File: src/rtl/mips_multicycle_if.sv
// Unified instruction/data memory port with a req/ready handshake.
interface mips_multicycle_if #(parameter int ADDR_W = 32);
  logic              req;
  logic              we;
  logic [ADDR_W-1:0] addr;
  logic [31:0]       wdata;
  logic [31:0]       rdata;
  logic              ready;

  modport master (output req, we, addr, wdata, input rdata, ready);
  modport slave  (input req, we, addr, wdata, output rdata, ready);
endinterface

File: src/rtl/mips_multicycle.sv
// Multicycle MIPS core (add/sub/and/or/slt, lw/sw/addi/beq/j) with one shared
// ALU and a single wait-state tolerant memory port.
//
// state   | meaning
// FETCH   | request IR at PC; on completion IR<=rdata, PC<=PC+4
// DECODE  | A/B <= rs/rt, ALUOut <= branch target, dispatch on opcode
// MEMADR  | ALUOut <= A + sext(imm)
// MEMRD   | load request; MDR <= rdata on completion
// MEMWB   | rt <= MDR
// MEMWR   | store request
// EXEC    | ALUOut <= A op B
// ALUWB   | rd <= ALUOut
// BRANCH  | PC <= ALUOut when A == B
// ADDIEX  | ALUOut <= A + sext(imm)
// ADDIWB  | rt <= ALUOut
// JUMP    | PC <= {PC[31:28], target, 00}
// HALT    | unsupported instruction; only reset or pc_clr_i leaves
module mips_multicycle #(
  parameter logic [31:0] RESET_PC        = 32'h0000_0000,
  parameter int          ADDR_W          = 32,
  parameter bit          HALT_ON_UNKNOWN = 1'b1
) (
  input  logic                     clk_i,
  input  logic                     rst_n,
  input  logic                     pc_run_en_i,
  input  logic                     pc_clr_i,
  mips_multicycle_if.master        mem_bus,
  output logic [31:0]              pc_o,
  output logic [3:0]               state_o,
  output logic                     instr_done_o,
  output logic                     halted_o,
  input  logic [4:0]               ra_debug_i,
  output logic [31:0]              ra_debug_data_o
);

  typedef enum logic [3:0] {
    S_FETCH  = 4'd0,  S_DECODE = 4'd1,  S_MEMADR = 4'd2,  S_MEMRD  = 4'd3,
    S_MEMWB  = 4'd4,  S_MEMWR  = 4'd5,  S_EXEC   = 4'd6,  S_ALUWB  = 4'd7,
    S_BRANCH = 4'd8,  S_ADDIEX = 4'd9,  S_ADDIWB = 4'd10, S_JUMP   = 4'd11,
    S_HALT   = 4'd15
  } state_t;

  typedef enum logic [2:0] {ALU_ADD, ALU_SUB, ALU_AND, ALU_OR, ALU_SLT} alu_t;

  localparam logic [5:0] OP_RTYPE = 6'h00, OP_J = 6'h02, OP_BEQ = 6'h04,
                         OP_ADDI = 6'h08, OP_LW = 6'h23, OP_SW = 6'h2B;
  localparam logic [5:0] FN_ADD = 6'h20, FN_SUB = 6'h22, FN_AND = 6'h24,
                         FN_OR = 6'h25, FN_SLT = 6'h2A;

  state_t            r_state, w_state_nxt;
  logic [31:0]       r_pc, r_ir, r_a, r_b, r_alu_out, r_mdr;
  logic [31:0]       r_regs [32];
  logic              r_req, r_we, r_done;
  logic [ADDR_W-1:0] r_addr;
  logic [31:0]       r_wdata;

  logic [5:0]        w_op, w_funct;
  logic [4:0]        w_rs, w_rt, w_rd;
  logic [31:0]       w_imm_sext;
  logic              w_rtype_ok, w_fire;
  logic [31:0]       w_alu_a, w_alu_b, w_alu_y;
  alu_t              w_alu_op;
  logic [31:0]       w_pc_nxt;
  logic              w_req_nxt;
  logic              w_rf_we;
  logic [4:0]        w_rf_waddr;
  logic [31:0]       w_rf_wdata;

  assign w_op       = r_ir[31:26];
  assign w_rs       = r_ir[25:21];
  assign w_rt       = r_ir[20:16];
  assign w_rd       = r_ir[15:11];
  assign w_funct    = r_ir[5:0];
  assign w_imm_sext = {{16{r_ir[15]}}, r_ir[15:0]};
  assign w_rtype_ok = (w_funct == FN_ADD) || (w_funct == FN_SUB) || (w_funct == FN_AND) ||
                      (w_funct == FN_OR)  || (w_funct == FN_SLT);
  assign w_fire     = r_req & mem_bus.ready;

  always_comb begin
    w_alu_a  = r_a;
    w_alu_b  = w_imm_sext;
    w_alu_op = ALU_ADD;
    if (r_state == S_DECODE) begin
      w_alu_a = r_pc;
      w_alu_b = {w_imm_sext[29:0], 2'b00};
    end else if (r_state == S_EXEC) begin
      w_alu_b = r_b;
      case (w_funct)
        FN_SUB:  w_alu_op = ALU_SUB;
        FN_AND:  w_alu_op = ALU_AND;
        FN_OR:   w_alu_op = ALU_OR;
        FN_SLT:  w_alu_op = ALU_SLT;
        default: w_alu_op = ALU_ADD;
      endcase
    end
    case (w_alu_op)
      ALU_SUB: w_alu_y = w_alu_a - w_alu_b;
      ALU_AND: w_alu_y = w_alu_a & w_alu_b;
      ALU_OR:  w_alu_y = w_alu_a | w_alu_b;
      ALU_SLT: w_alu_y = {31'd0, $signed(w_alu_a) < $signed(w_alu_b)};
      default: w_alu_y = w_alu_a + w_alu_b;
    endcase
  end

  always_comb begin
    w_state_nxt = r_state;
    case (r_state)
      S_FETCH:  if (w_fire) w_state_nxt = S_DECODE;
      S_DECODE: begin
        case (w_op)
          OP_LW, OP_SW: w_state_nxt = S_MEMADR;
          OP_RTYPE:     w_state_nxt = w_rtype_ok ? S_EXEC
                                    : (HALT_ON_UNKNOWN ? S_HALT : S_FETCH);
          OP_BEQ:       w_state_nxt = S_BRANCH;
          OP_ADDI:      w_state_nxt = S_ADDIEX;
          OP_J:         w_state_nxt = S_JUMP;
          default:      w_state_nxt = HALT_ON_UNKNOWN ? S_HALT : S_FETCH;
        endcase
      end
      S_MEMADR: w_state_nxt = (w_op == OP_LW) ? S_MEMRD : S_MEMWR;
      S_MEMRD:  if (w_fire) w_state_nxt = S_MEMWB;
      S_MEMWR:  if (w_fire) w_state_nxt = S_FETCH;
      S_EXEC:   w_state_nxt = S_ALUWB;
      S_ADDIEX: w_state_nxt = S_ADDIWB;
      S_MEMWB, S_ALUWB, S_ADDIWB, S_BRANCH, S_JUMP: w_state_nxt = S_FETCH;
      S_HALT:   w_state_nxt = S_HALT;
      default:  w_state_nxt = S_FETCH;
    endcase
    if (pc_clr_i) w_state_nxt = S_FETCH;
  end

  always_comb begin
    w_pc_nxt = r_pc;
    if (pc_clr_i)                            w_pc_nxt = RESET_PC;
    else if (r_state == S_FETCH && w_fire)   w_pc_nxt = r_pc + 32'd4;
    else if (r_state == S_BRANCH && r_a == r_b) w_pc_nxt = r_alu_out;
    else if (r_state == S_JUMP)              w_pc_nxt = {r_pc[31:28], r_ir[25:0], 2'b00};
  end

  // A fetch already on the bus stays up until accepted, independent of run_en.
  always_comb begin
    w_req_nxt = 1'b0;
    if (!pc_clr_i) begin
      case (w_state_nxt)
        S_FETCH:          w_req_nxt = (r_state == S_FETCH && r_req) ? 1'b1 : pc_run_en_i;
        S_MEMRD, S_MEMWR: w_req_nxt = 1'b1;
        default:          w_req_nxt = 1'b0;
      endcase
    end
  end

  always_comb begin
    w_rf_we    = 1'b0;
    w_rf_waddr = w_rt;
    w_rf_wdata = r_alu_out;
    case (r_state)
      S_ALUWB:  begin w_rf_we = 1'b1; w_rf_waddr = w_rd; end
      S_ADDIWB: w_rf_we = 1'b1;
      S_MEMWB:  begin w_rf_we = 1'b1; w_rf_wdata = r_mdr; end
      default:  w_rf_we = 1'b0;
    endcase
    if (pc_clr_i) w_rf_we = 1'b0;
  end

  always_ff @(posedge clk_i or negedge rst_n) begin
    if (!rst_n) begin
      r_state   <= S_FETCH;
      r_pc      <= RESET_PC;
      r_ir      <= '0;
      r_a       <= '0;
      r_b       <= '0;
      r_alu_out <= '0;
      r_mdr     <= '0;
      r_req     <= 1'b0;
      r_we      <= 1'b0;
      r_addr    <= '0;
      r_wdata   <= '0;
      r_done    <= 1'b0;
    end else begin
      r_state <= w_state_nxt;
      r_pc    <= w_pc_nxt;
      r_req   <= w_req_nxt;
      r_we    <= !pc_clr_i && (w_state_nxt == S_MEMWR);
      r_done  <= !pc_clr_i && (w_state_nxt == S_FETCH) && (r_state != S_FETCH);
      if (w_state_nxt == S_FETCH)     r_addr <= w_pc_nxt[ADDR_W-1:0];
      else if (r_state == S_MEMADR)   r_addr <= w_alu_y[ADDR_W-1:0];
      if (r_state == S_MEMADR)        r_wdata <= r_b;
      if (!pc_clr_i) begin
        case (r_state)
          S_FETCH:  if (w_fire) r_ir <= mem_bus.rdata;
          S_DECODE: begin
            r_a       <= r_regs[w_rs];
            r_b       <= r_regs[w_rt];
            r_alu_out <= w_alu_y;
          end
          S_MEMADR, S_EXEC, S_ADDIEX: r_alu_out <= w_alu_y;
          S_MEMRD:  if (w_fire) r_mdr <= mem_bus.rdata;
          default:  ;
        endcase
      end
    end
  end

  always_ff @(posedge clk_i or negedge rst_n) begin
    if (!rst_n) begin
      for (int i = 0; i < 32; i++) r_regs[i] <= '0;
    end else if (w_rf_we && w_rf_waddr != 5'd0) begin
      r_regs[w_rf_waddr] <= w_rf_wdata;
    end
  end

  assign mem_bus.req     = r_req;
  assign mem_bus.we      = r_we;
  assign mem_bus.addr    = r_addr;
  assign mem_bus.wdata   = r_wdata;
  assign pc_o            = r_pc;
  assign state_o         = r_state;
  assign instr_done_o    = r_done;
  assign halted_o        = (r_state == S_HALT);
  assign ra_debug_data_o = (ra_debug_i == 5'd0) ? 32'd0 : r_regs[ra_debug_i];

endmodule
File: src/flat_wrapper.sv
// flat-port wrapper written by rule: the top's interface ports become plain ports
module mips_multicycle_flat 
#(
  parameter logic [31:0] RESET_PC        = 32'h0000_0000,
  parameter int          ADDR_W          = 32,
  parameter bit          HALT_ON_UNKNOWN = 1'b1
)
  (clk_i, rst_n, pc_run_en_i, pc_clr_i, pc_o, state_o, instr_done_o, halted_o, ra_debug_i, ra_debug_data_o, mem_bus_req, mem_bus_we, mem_bus_addr, mem_bus_wdata, mem_bus_rdata, mem_bus_ready);
  mips_multicycle_if #(.ADDR_W(ADDR_W)) mem_bus_i ();
  input  logic clk_i;
  input  logic rst_n;
  input  logic pc_run_en_i;
  input  logic pc_clr_i;
  output logic [31:0] pc_o;
  output logic [3:0] state_o;
  output logic instr_done_o;
  output logic halted_o;
  input  logic [4:0] ra_debug_i;
  output logic [31:0] ra_debug_data_o;
  output wire logic [$bits(mem_bus_i.req)-1:0] mem_bus_req;
  output wire logic [$bits(mem_bus_i.we)-1:0] mem_bus_we;
  output wire logic [$bits(mem_bus_i.addr)-1:0] mem_bus_addr;
  output wire logic [$bits(mem_bus_i.wdata)-1:0] mem_bus_wdata;
  input wire logic [$bits(mem_bus_i.rdata)-1:0] mem_bus_rdata;
  input wire logic [$bits(mem_bus_i.ready)-1:0] mem_bus_ready;
  assign mem_bus_req = mem_bus_i.req;
  assign mem_bus_we = mem_bus_i.we;
  assign mem_bus_addr = mem_bus_i.addr;
  assign mem_bus_wdata = mem_bus_i.wdata;
  assign mem_bus_i.rdata = mem_bus_rdata;
  assign mem_bus_i.ready = mem_bus_ready;
  mips_multicycle #(.RESET_PC(RESET_PC), .ADDR_W(ADDR_W), .HALT_ON_UNKNOWN(HALT_ON_UNKNOWN)) u_core (.clk_i(clk_i), .rst_n(rst_n), .pc_run_en_i(pc_run_en_i), .pc_clr_i(pc_clr_i), .mem_bus(mem_bus_i), .pc_o(pc_o), .state_o(state_o), .instr_done_o(instr_done_o), .halted_o(halted_o), .ra_debug_i(ra_debug_i), .ra_debug_data_o(ra_debug_data_o));
endmodule
File: config.mk
export PLATFORM = ihp-sg13g2
export DESIGN_NAME = mips_multicycle_flat
export DESIGN_NICKNAME = d
export VERILOG_FILES = /design/src/rtl/mips_multicycle_if.sv /design/src/rtl/mips_multicycle.sv /design/src/flat_wrapper.sv
export SDC_FILE = /design/constraint.sdc
export NUM_CORES = 2
export LEC_CHECK = 0
export BUFFER_PORTS_ARGS = -buffer_cell sg13g2_buf_2
export CAP_MARGIN = 15
export CORE_ASPECT_RATIO = 0.75
export CORE_MARGIN = 18
export CORE_UTILIZATION = 57
export DETAILED_ROUTE_END_ITERATION = 6
export PLACE_DENSITY = 0.88
export SYNTH_ARGS = -nofsm -noshare
export SYNTH_HDL_FRONTEND = slang
export SYNTH_SLANG_ARGS = --single-unit
File: constraint.sdc
create_clock -name clk_i -period 2.6 [get_ports clk_i]
set_clock_uncertainty 0.1 [all_clocks]
set_input_delay 0.39 -clock clk_i [delete_from_list [all_inputs] [get_ports clk_i]]
set_output_delay 0.39 -clock clk_i [all_outputs]
set_load 0.005 [all_outputs]
Word-level counts from Yosys, hierarchy flattened. Index checks and enable logic that the tools add are counted.

Bits of input ports: 42. Output and inout port bits: 136. Flip-flop bits (word level): 1287. Word-level logic and storage cells: 159.

Eq/ne operators: 29. Bitwise gates (word level): 8. Add/sub/neg operators: 3. Order comparisons: 6. Muxes and demuxes: 41. Reduce and logical (&&, ||, !) cells: 28.

Operators by type and width (count): bitwise mux 1024 bit (1); two-way mux 32 bit (17); binary-select mux 32 bit (select 5 bit) (3); demux 32 bit (select 5 bit) (1); one-hot mux 32 bit (4 select lines) (1); == test 6 bit (second input constant) (7); adder 32 x 3 -> 32 bit (second input constant) (1); adder 32 bit (1); bitwise AND 32 bit (1); == test 32 bit (1); < comparator 32 bit (1); bitwise OR 32 bit (1); one-hot mux 4 bit (8 select lines) (1); subtractor 32 bit (1); two-way mux 28 bit (1); >= comparator 6 bit (second input constant) (4); NOT 5 -> 6 bit (4); == test 4 x 3 -> 1 bit (second input constant) (5); == test 4 bit (second input constant) (5); two-way mux 4 bit (5); one-hot mux 4 bit (5 select lines) (1); == test 4 x 2 -> 1 bit (second input constant) (3); one-hot mux 3 bit (4 select lines) (1); two-way mux 3 bit (3); other kinds (27) (45).

Longest topological paths before layout.
Depth after elaboration: 13. Depth in mapped cells: 26. Mapped depth without buffers: 16.

Worst setup path after synthesis. OpenSTA, ideal clock, no wires.

Path type: reg2reg. Start point: reg u_core.r_pc[2] (netlist: u_core.pc_o[2]). End point: reg u_core.r_addr[31] (netlist: u_core.mem_bus.addr[31]). Cell stages (with the launch flop): 24. Clock period less this slack: 2937 ps. Arrival: 2719 ps. Library setup time: 118 ps. Buffers on the path: 7. Data required time: 2382 ps. Setup slack: -337 ps. Path through: dfrbpq_1 > buf_16 > and3_2 > buf_8 > and4_1 > buf_2 > nand4_1 > buf_4 > nor4_2 > nand4_1 > nor2_2 > and4_1 > buf_4 > and3_2 > and2_2 > buf_8 > and3_2 > buf_8 > nand3_1 > or2_1 > o21ai_1 > nor3_1 > nor2_2 > mux2_1.

Elaborated cells on any way between the ends: 9. Those cells by class: 3 x add/sub; 6 x mux.

RTL lines: start, declared (RTL line mips_multicycle.sv:51) `logic [31:0] r_pc, r_ir, r_a, r_b, r_alu_out, r_mdr;`; start signal, assigned (RTL line mips_multicycle.sv:181) `r_pc <= w_pc_nxt;`; adder 32 x 3 -> 32 bit (RTL line mips_multicycle.sv:135) `else if (r_state == S_FETCH && w_fire) w_pc_nxt = r_pc + 32'd4;`; two-way mux 32 bit (RTL line mips_multicycle.sv:135); two-way mux 32 bit (RTL line mips_multicycle.sv:134) `if (pc_clr_i) w_pc_nxt = RESET_PC;`; via u_core.w_pc_nxt[31] (RTL line mips_multicycle.sv:63) `logic [31:0] w_pc_nxt;`; two-way mux 32 bit (RTL line mips_multicycle.sv:185) `if (w_state_nxt == S_FETCH) r_addr <= w_pc_nxt[ADDR_W-1:0];`; end signal, assigned (RTL line mips_multicycle.sv:185); end signal, assigned (RTL line mips_multicycle.sv:186) `else if (r_state == S_MEMADR) r_addr <= w_alu_y[ADDR_W-1:0];`; end, declared (RTL line mips_multicycle.sv:54) `logic [ADDR_W-1:0] r_addr;`.

The timed path passes the listed nets, and every way through them passes these cells. The select of a mux whose other input is x is not followed. A chain may end at the register's enable or synchronous reset.

Worst setup path after layout.
Start point: reg u_core.r_state[1] (netlist: u_core.state_o[1]). End point: reg u_core.r_alu_out[31].

Word-level cells in the longest chain between the ends: 5. Elaborated cells on any way between the ends: 20. Those cells by class: 2 x add/sub; 8 x eq/ne; 6 x mux; 2 x bitwise; 2 x reduce/logical.

RTL lines: start, declared (RTL line mips_multicycle.sv:50) `state_t r_state, w_state_nxt;`; start signal, assigned (RTL line mips_multicycle.sv:180) `r_state <= w_state_nxt;`; == test 4 x 3 -> 1 bit (RTL line mips_multicycle.sv:86, mips_multicycle.sv:189); two-way mux 32 bit / two-way mux 3 bit (equally long branches) (RTL line mips_multicycle.sv:86) `end else if (r_state == S_EXEC) begin`; two-way mux 32 bit / two-way mux 3 bit (equally long branches) (RTL line mips_multicycle.sv:83) `if (r_state == S_DECODE) begin`; adder 32 bit (tied with other cells) (RTL line mips_multicycle.sv:101) `default: w_alu_y = w_alu_a + w_alu_b;`; one-hot mux 32 bit (4 select lines) (RTL line mips_multicycle.sv:96) `case (w_alu_op)`; end signal, assigned (RTL line mips_multicycle.sv:194) `r_alu_out <= w_alu_y;`; end signal, assigned (RTL line mips_multicycle.sv:196) `S_MEMADR, S_EXEC, S_ADDIEX: r_alu_out <= w_alu_y;`; end, declared (RTL line mips_multicycle.sv:51).

Several ways; a longest one is shown, not always the timed one.

==> results.py <==
metrics = {
    "hold_path": {
        "hold_path_class": "input pin to flip-flop",
        "hp-start": "mem_bus_rdata[30]",
    },
    "power": {
        "peakVddDrop_uv": 33100,
        "power_mw": 99.9,
        "p_sw_mw": 35.2,
        "p_leak_nw": 7650,
        "pwr-share-seq_pct": 36.2,
        "p_sw_share_pct": 35.3,
        "power_frac_comb_pct": 45.3,
        "p_per_area_mw_per_mm2": 609,
        "p_int_mw": 64.7,
        "clkPwrFrac_pct": 18.4,
    },
    "logic_synthesis": {
        "yosys_warnings": 1,
        "syn_inst": 8437,
        "dominantRegCellSynth": "dfrbpq_1",
        "ys_seq_elements": 1255,
        "mappedNetlistArea_mm2": 0.149,
        "synth.distinct_cells": 40,
        "syn_area_per_cell_um2": 17.7,
        "yosysSeqAreaShare_pct": 41.1,
        "syn-num-nets": 8479,
    },
    "critical_path": {
        "cpMostUsedCell": "buf_2",
        "critPathArrivalTime_ps": 3880,
        "critical_path.top_delay_family": "compound AO/OA/AOI/OAI gates",
        "setup.worst_path.start_class": "flip-flop",
        "setup.worst_path.start": "u_core.state_o[1]$_DFF_PN0_",
        "timing.rr.start": "u_core.state_o[1]$_DFF_PN0_",
        "end_kind": "flip-flop",
        "critPathMaxFanout": 7,
        "crit_path_cell_trace": "buf_2 > nand3b_1 > buf_2 > buf_2 > nand2_2 > nand3_1 > buf_2 > o21ai_1 > nor4_2 > a21o_1 > a21oi_2 > a21o_2 > buf_1 > a22oi_1 > or2_1 > nor3_2 > a221oi_1 > a221oi_1 > xnor2_1 > a221oi_1 > a21oi_2",
        "max_stage_delay_ps": 280,
        "critPathBufInv": 5,
        "crit_slowest_cell": "a221oi_1",
        "worstSetupPathType": "flip-flop to flip-flop",
        "crit_required_ps": 2800,
    },
    "cts": {
        "numCtsBuffers": 206,
        "tritoncts": "built",
        "insertion_delay_ps": 440,
        "cts_sinks": 1255,
        "clockBufferDepth": 4,
        "cts-root-buf": "buf_16",
        "h-tree-depth": 5,
        "clk_pin_slew_ps": 30,
    },
    "drt": {
        "ant_nets": 0,
        "wirelength_mm": 488,
        "drt_iter0_drc": 12400,
        "drc": 0,
        "routed_via_density": 9.31,
        "wl_per_cell_um": 54.8,
        "first_pass_iters": 6,
        "route.vias.total": 82800,
    },
    "die": {
        "core_area_mm2": 0.261,
        "pin_count": 178,
        "initial_core_util_pct": 57.2,
        "rows": 117,
        "tapCellCount": 0,
        "die_y_um": 479,
        "die_area_mm2": 0.301,
        "die_w_um": 627,
    },
    "outcome": {
        "status": "complete, but fails checks",
        "violations": "max-fanout violations, negative setup slack",
    },
    "timing": {
        "setup-tns-final_ps": -50720,
        "layout_setup_ws_ps": -1080,
        "finalHoldViolations": 0,
        "whs_ps": 70.4,
        "finalCritPeriodShare_pct": 142,
        "setup_viol_count_final": 143,
        "slew_headroom_pct": 74.1,
        "worstMarginPinSlew_ps": 648,
        "drv_fanout": 1,
        "slew_violations": 0,
        "rsz0062_at_grt": "true",
        "max_freq_mhz": 272,
        "period_minus_slack_ps": 3680,
    },
    "cells_and_area": {
        "finalNetCount": 8940,
        "layout_commonest_cell": "buf_1",
        "utilization_pct": 62.8,
        "syn_to_final_growth_pct": 9.83,
        "instances_no_fill": 8901,
        "drive_above_1_share_pct": 13.3,
        "final_cell_mix": "buf_1 (1423), dfrbpq_1 (1245), a21oi_1 (869)",
    },
    "global_routing": {
        "grt_max_degree": 17,
        "grt-ovfl-total": 0,
        "antenna_found_initial": 0,
        "grt_pass1_vias": 74500,
        "grt_pass1_wl_mm": 659,
        "grtUsageTotal_pct": 19.1,
    },
    "placed_design": {
        "dp.cells": 8504,
        "dp_hpwl_mm": 308,
        "portBuffers": 177,
        "place.gp.congestion": 0.595,
    },
    "flow_run": {
        "drv_cap": 0,
    },
}
-- worst paths after layout --
check	end	slack [ps]	depth (start not counted)
hold / removal	u_core.r_ir[30]$_DFFE_PN0P_	70	2
max in group asynchronous	u_core.r_regs[146]$_DFFE_PN0P_	1180	5
min in group asynchronous	u_core.mem_bus.wdata[13]$_DFFE_PN0P_	350	2
hold reg to reg	u_core.mem_bus.wdata[0]$_DFFE_PN0P_	210	2
setup / recovery	u_core.r_alu_out[31]$_DFFE_PN0P_	-1080	21
setup reg to reg	u_core.r_alu_out[31]$_DFFE_PN0P_	-1080	21
-- cell type report --
| class | instances | area (µm²) |
|---|---|---|
| clock buffers | 209 | 9480 |
| inverters | 135 | 737 |
| fillers | 10500 | 97200 |
| repair buffers | 2233 | 19600 |
| diodes | 1 | 5.44 |
| flip-flops and latches | 1255 | 61500 |
| multi-input cells | 5067 | 72800 |
| clock inverters | 1 | 5.44 |
-- metrics by stage --
step | setup WS (ps) | area (µm²)
after global routing | -1150 | 164000
final | -1080 | 164000
after floorplan | -221 | 150000
after global placement | -537 | 152000
after CTS | -575 | 163000
after detailed placement | -808 | 152000
-- per-layer routing --
metal	GRT usage [%]	vias to the layer above	wire, µm
Metal2	43.0	38600	183000
Metal3	27.7	11300	191000
Metal5	0.726	-	11900
Metal4	7.04	1284	102000
Metal1	-	31700	-
-- power by group through the flow --
stage / clock [mW] / sequential (mW) / combinational (mW)
after global placement: 0 / 35.3 / 37.2
after floorplan: 0 / 33.0 / 29.9
after global routing: 18.7 / 36.3 / 46.2
after CTS: 17.9 / 35.7 / 40.9
final: 18.4 / 36.2 / 45.3
after detailed placement: 0 / 35.6 / 38.5
-- cell families after synthesis --
group	after synthesis	share of synthesized area [%]
buffers and inverters	2115	10.6
multiplexers	1129	24.8
AND/OR/NAND/NOR	1962	10.3
AO/OA/AOI/OAI	1841	11.7
flip-flops	1255	41.1
XOR/XNOR	135	1.31
-- Yosys cell counts (27+ instances only) --
| master | count | area (µm²) |
|---|---|---|
| inv_1 | 135 | 735 |
| buf_1 | 1866 | 13500 |
| nand3_1 | 53 | 481 |
| xnor2_1 | 95 | 1380 |
| a21oi_1 | 919 | 8340 |
| nand2_1 | 607 | 4410 |
| mux4_1 | 833 | 31700 |
| nor2_1 | 875 | 6350 |
| buf_8 | 27 | 637 |
| nand2b_1 | 75 | 680 |
| dfrbpq_1 | 1255 | 61500 |
| mux2_1 | 296 | 5370 |
| o21ai_1 | 684 | 6210 |
| xor2_1 | 40 | 581 |
| and2_1 | 60 | 544 |
| a221oi_1 | 74 | 1070 |
| nor3_1 | 73 | 662 |
| a21o_1 | 51 | 648 |
| buf_2 | 63 | 572 |
| a22oi_1 | 105 | 1140 |
| nor2b_1 | 85 | 771 |
-- registers in the layout, indices dropped and copies added, names as in the netlist --
signal	flops
u_core.r_a	32
u_core.instr_done_o	1
u_core.r_mdr	32
u_core.mem_bus.req	1
u_core.r_ir	32
u_core.mem_bus.wdata	32
u_core.r_b	32
u_core.pc_o	32
u_core.mem_bus.we	1
u_core.state_o	4
u_core.r_regs	992
u_core.r_alu_out	32
u_core.mem_bus.addr	32
-- repair_timing --
item | in CTS | in global routing
setup endpoints to repair | 152 | 554
gates resized for setup | 114 | 145
pin swaps | 118 | 101
hold endpoints to repair | 31 | 0
hold buffers | 19 | 0
setup buffers | 161 | 78
-- worst register-to-register path, stage delays in order, from the launching register on --
cell,delay [ps]
dfrbpq_2,240
buf_2,100
nand3b_1,210
buf_2,150
buf_2,100
nand2_2,70
nand3_1,160
buf_2,150
o21ai_1,220
nor4_2,110
a21o_1,170
a21oi_2,90
a21o_2,210
buf_1,110
a22oi_1,80
or2_1,160
nor3_2,210
a221oi_1,160
a221oi_1,240
xnor2_1,160
a221oi_1,280
a21oi_2,80
Note: power is estimated with default switching activity, not from simulation.
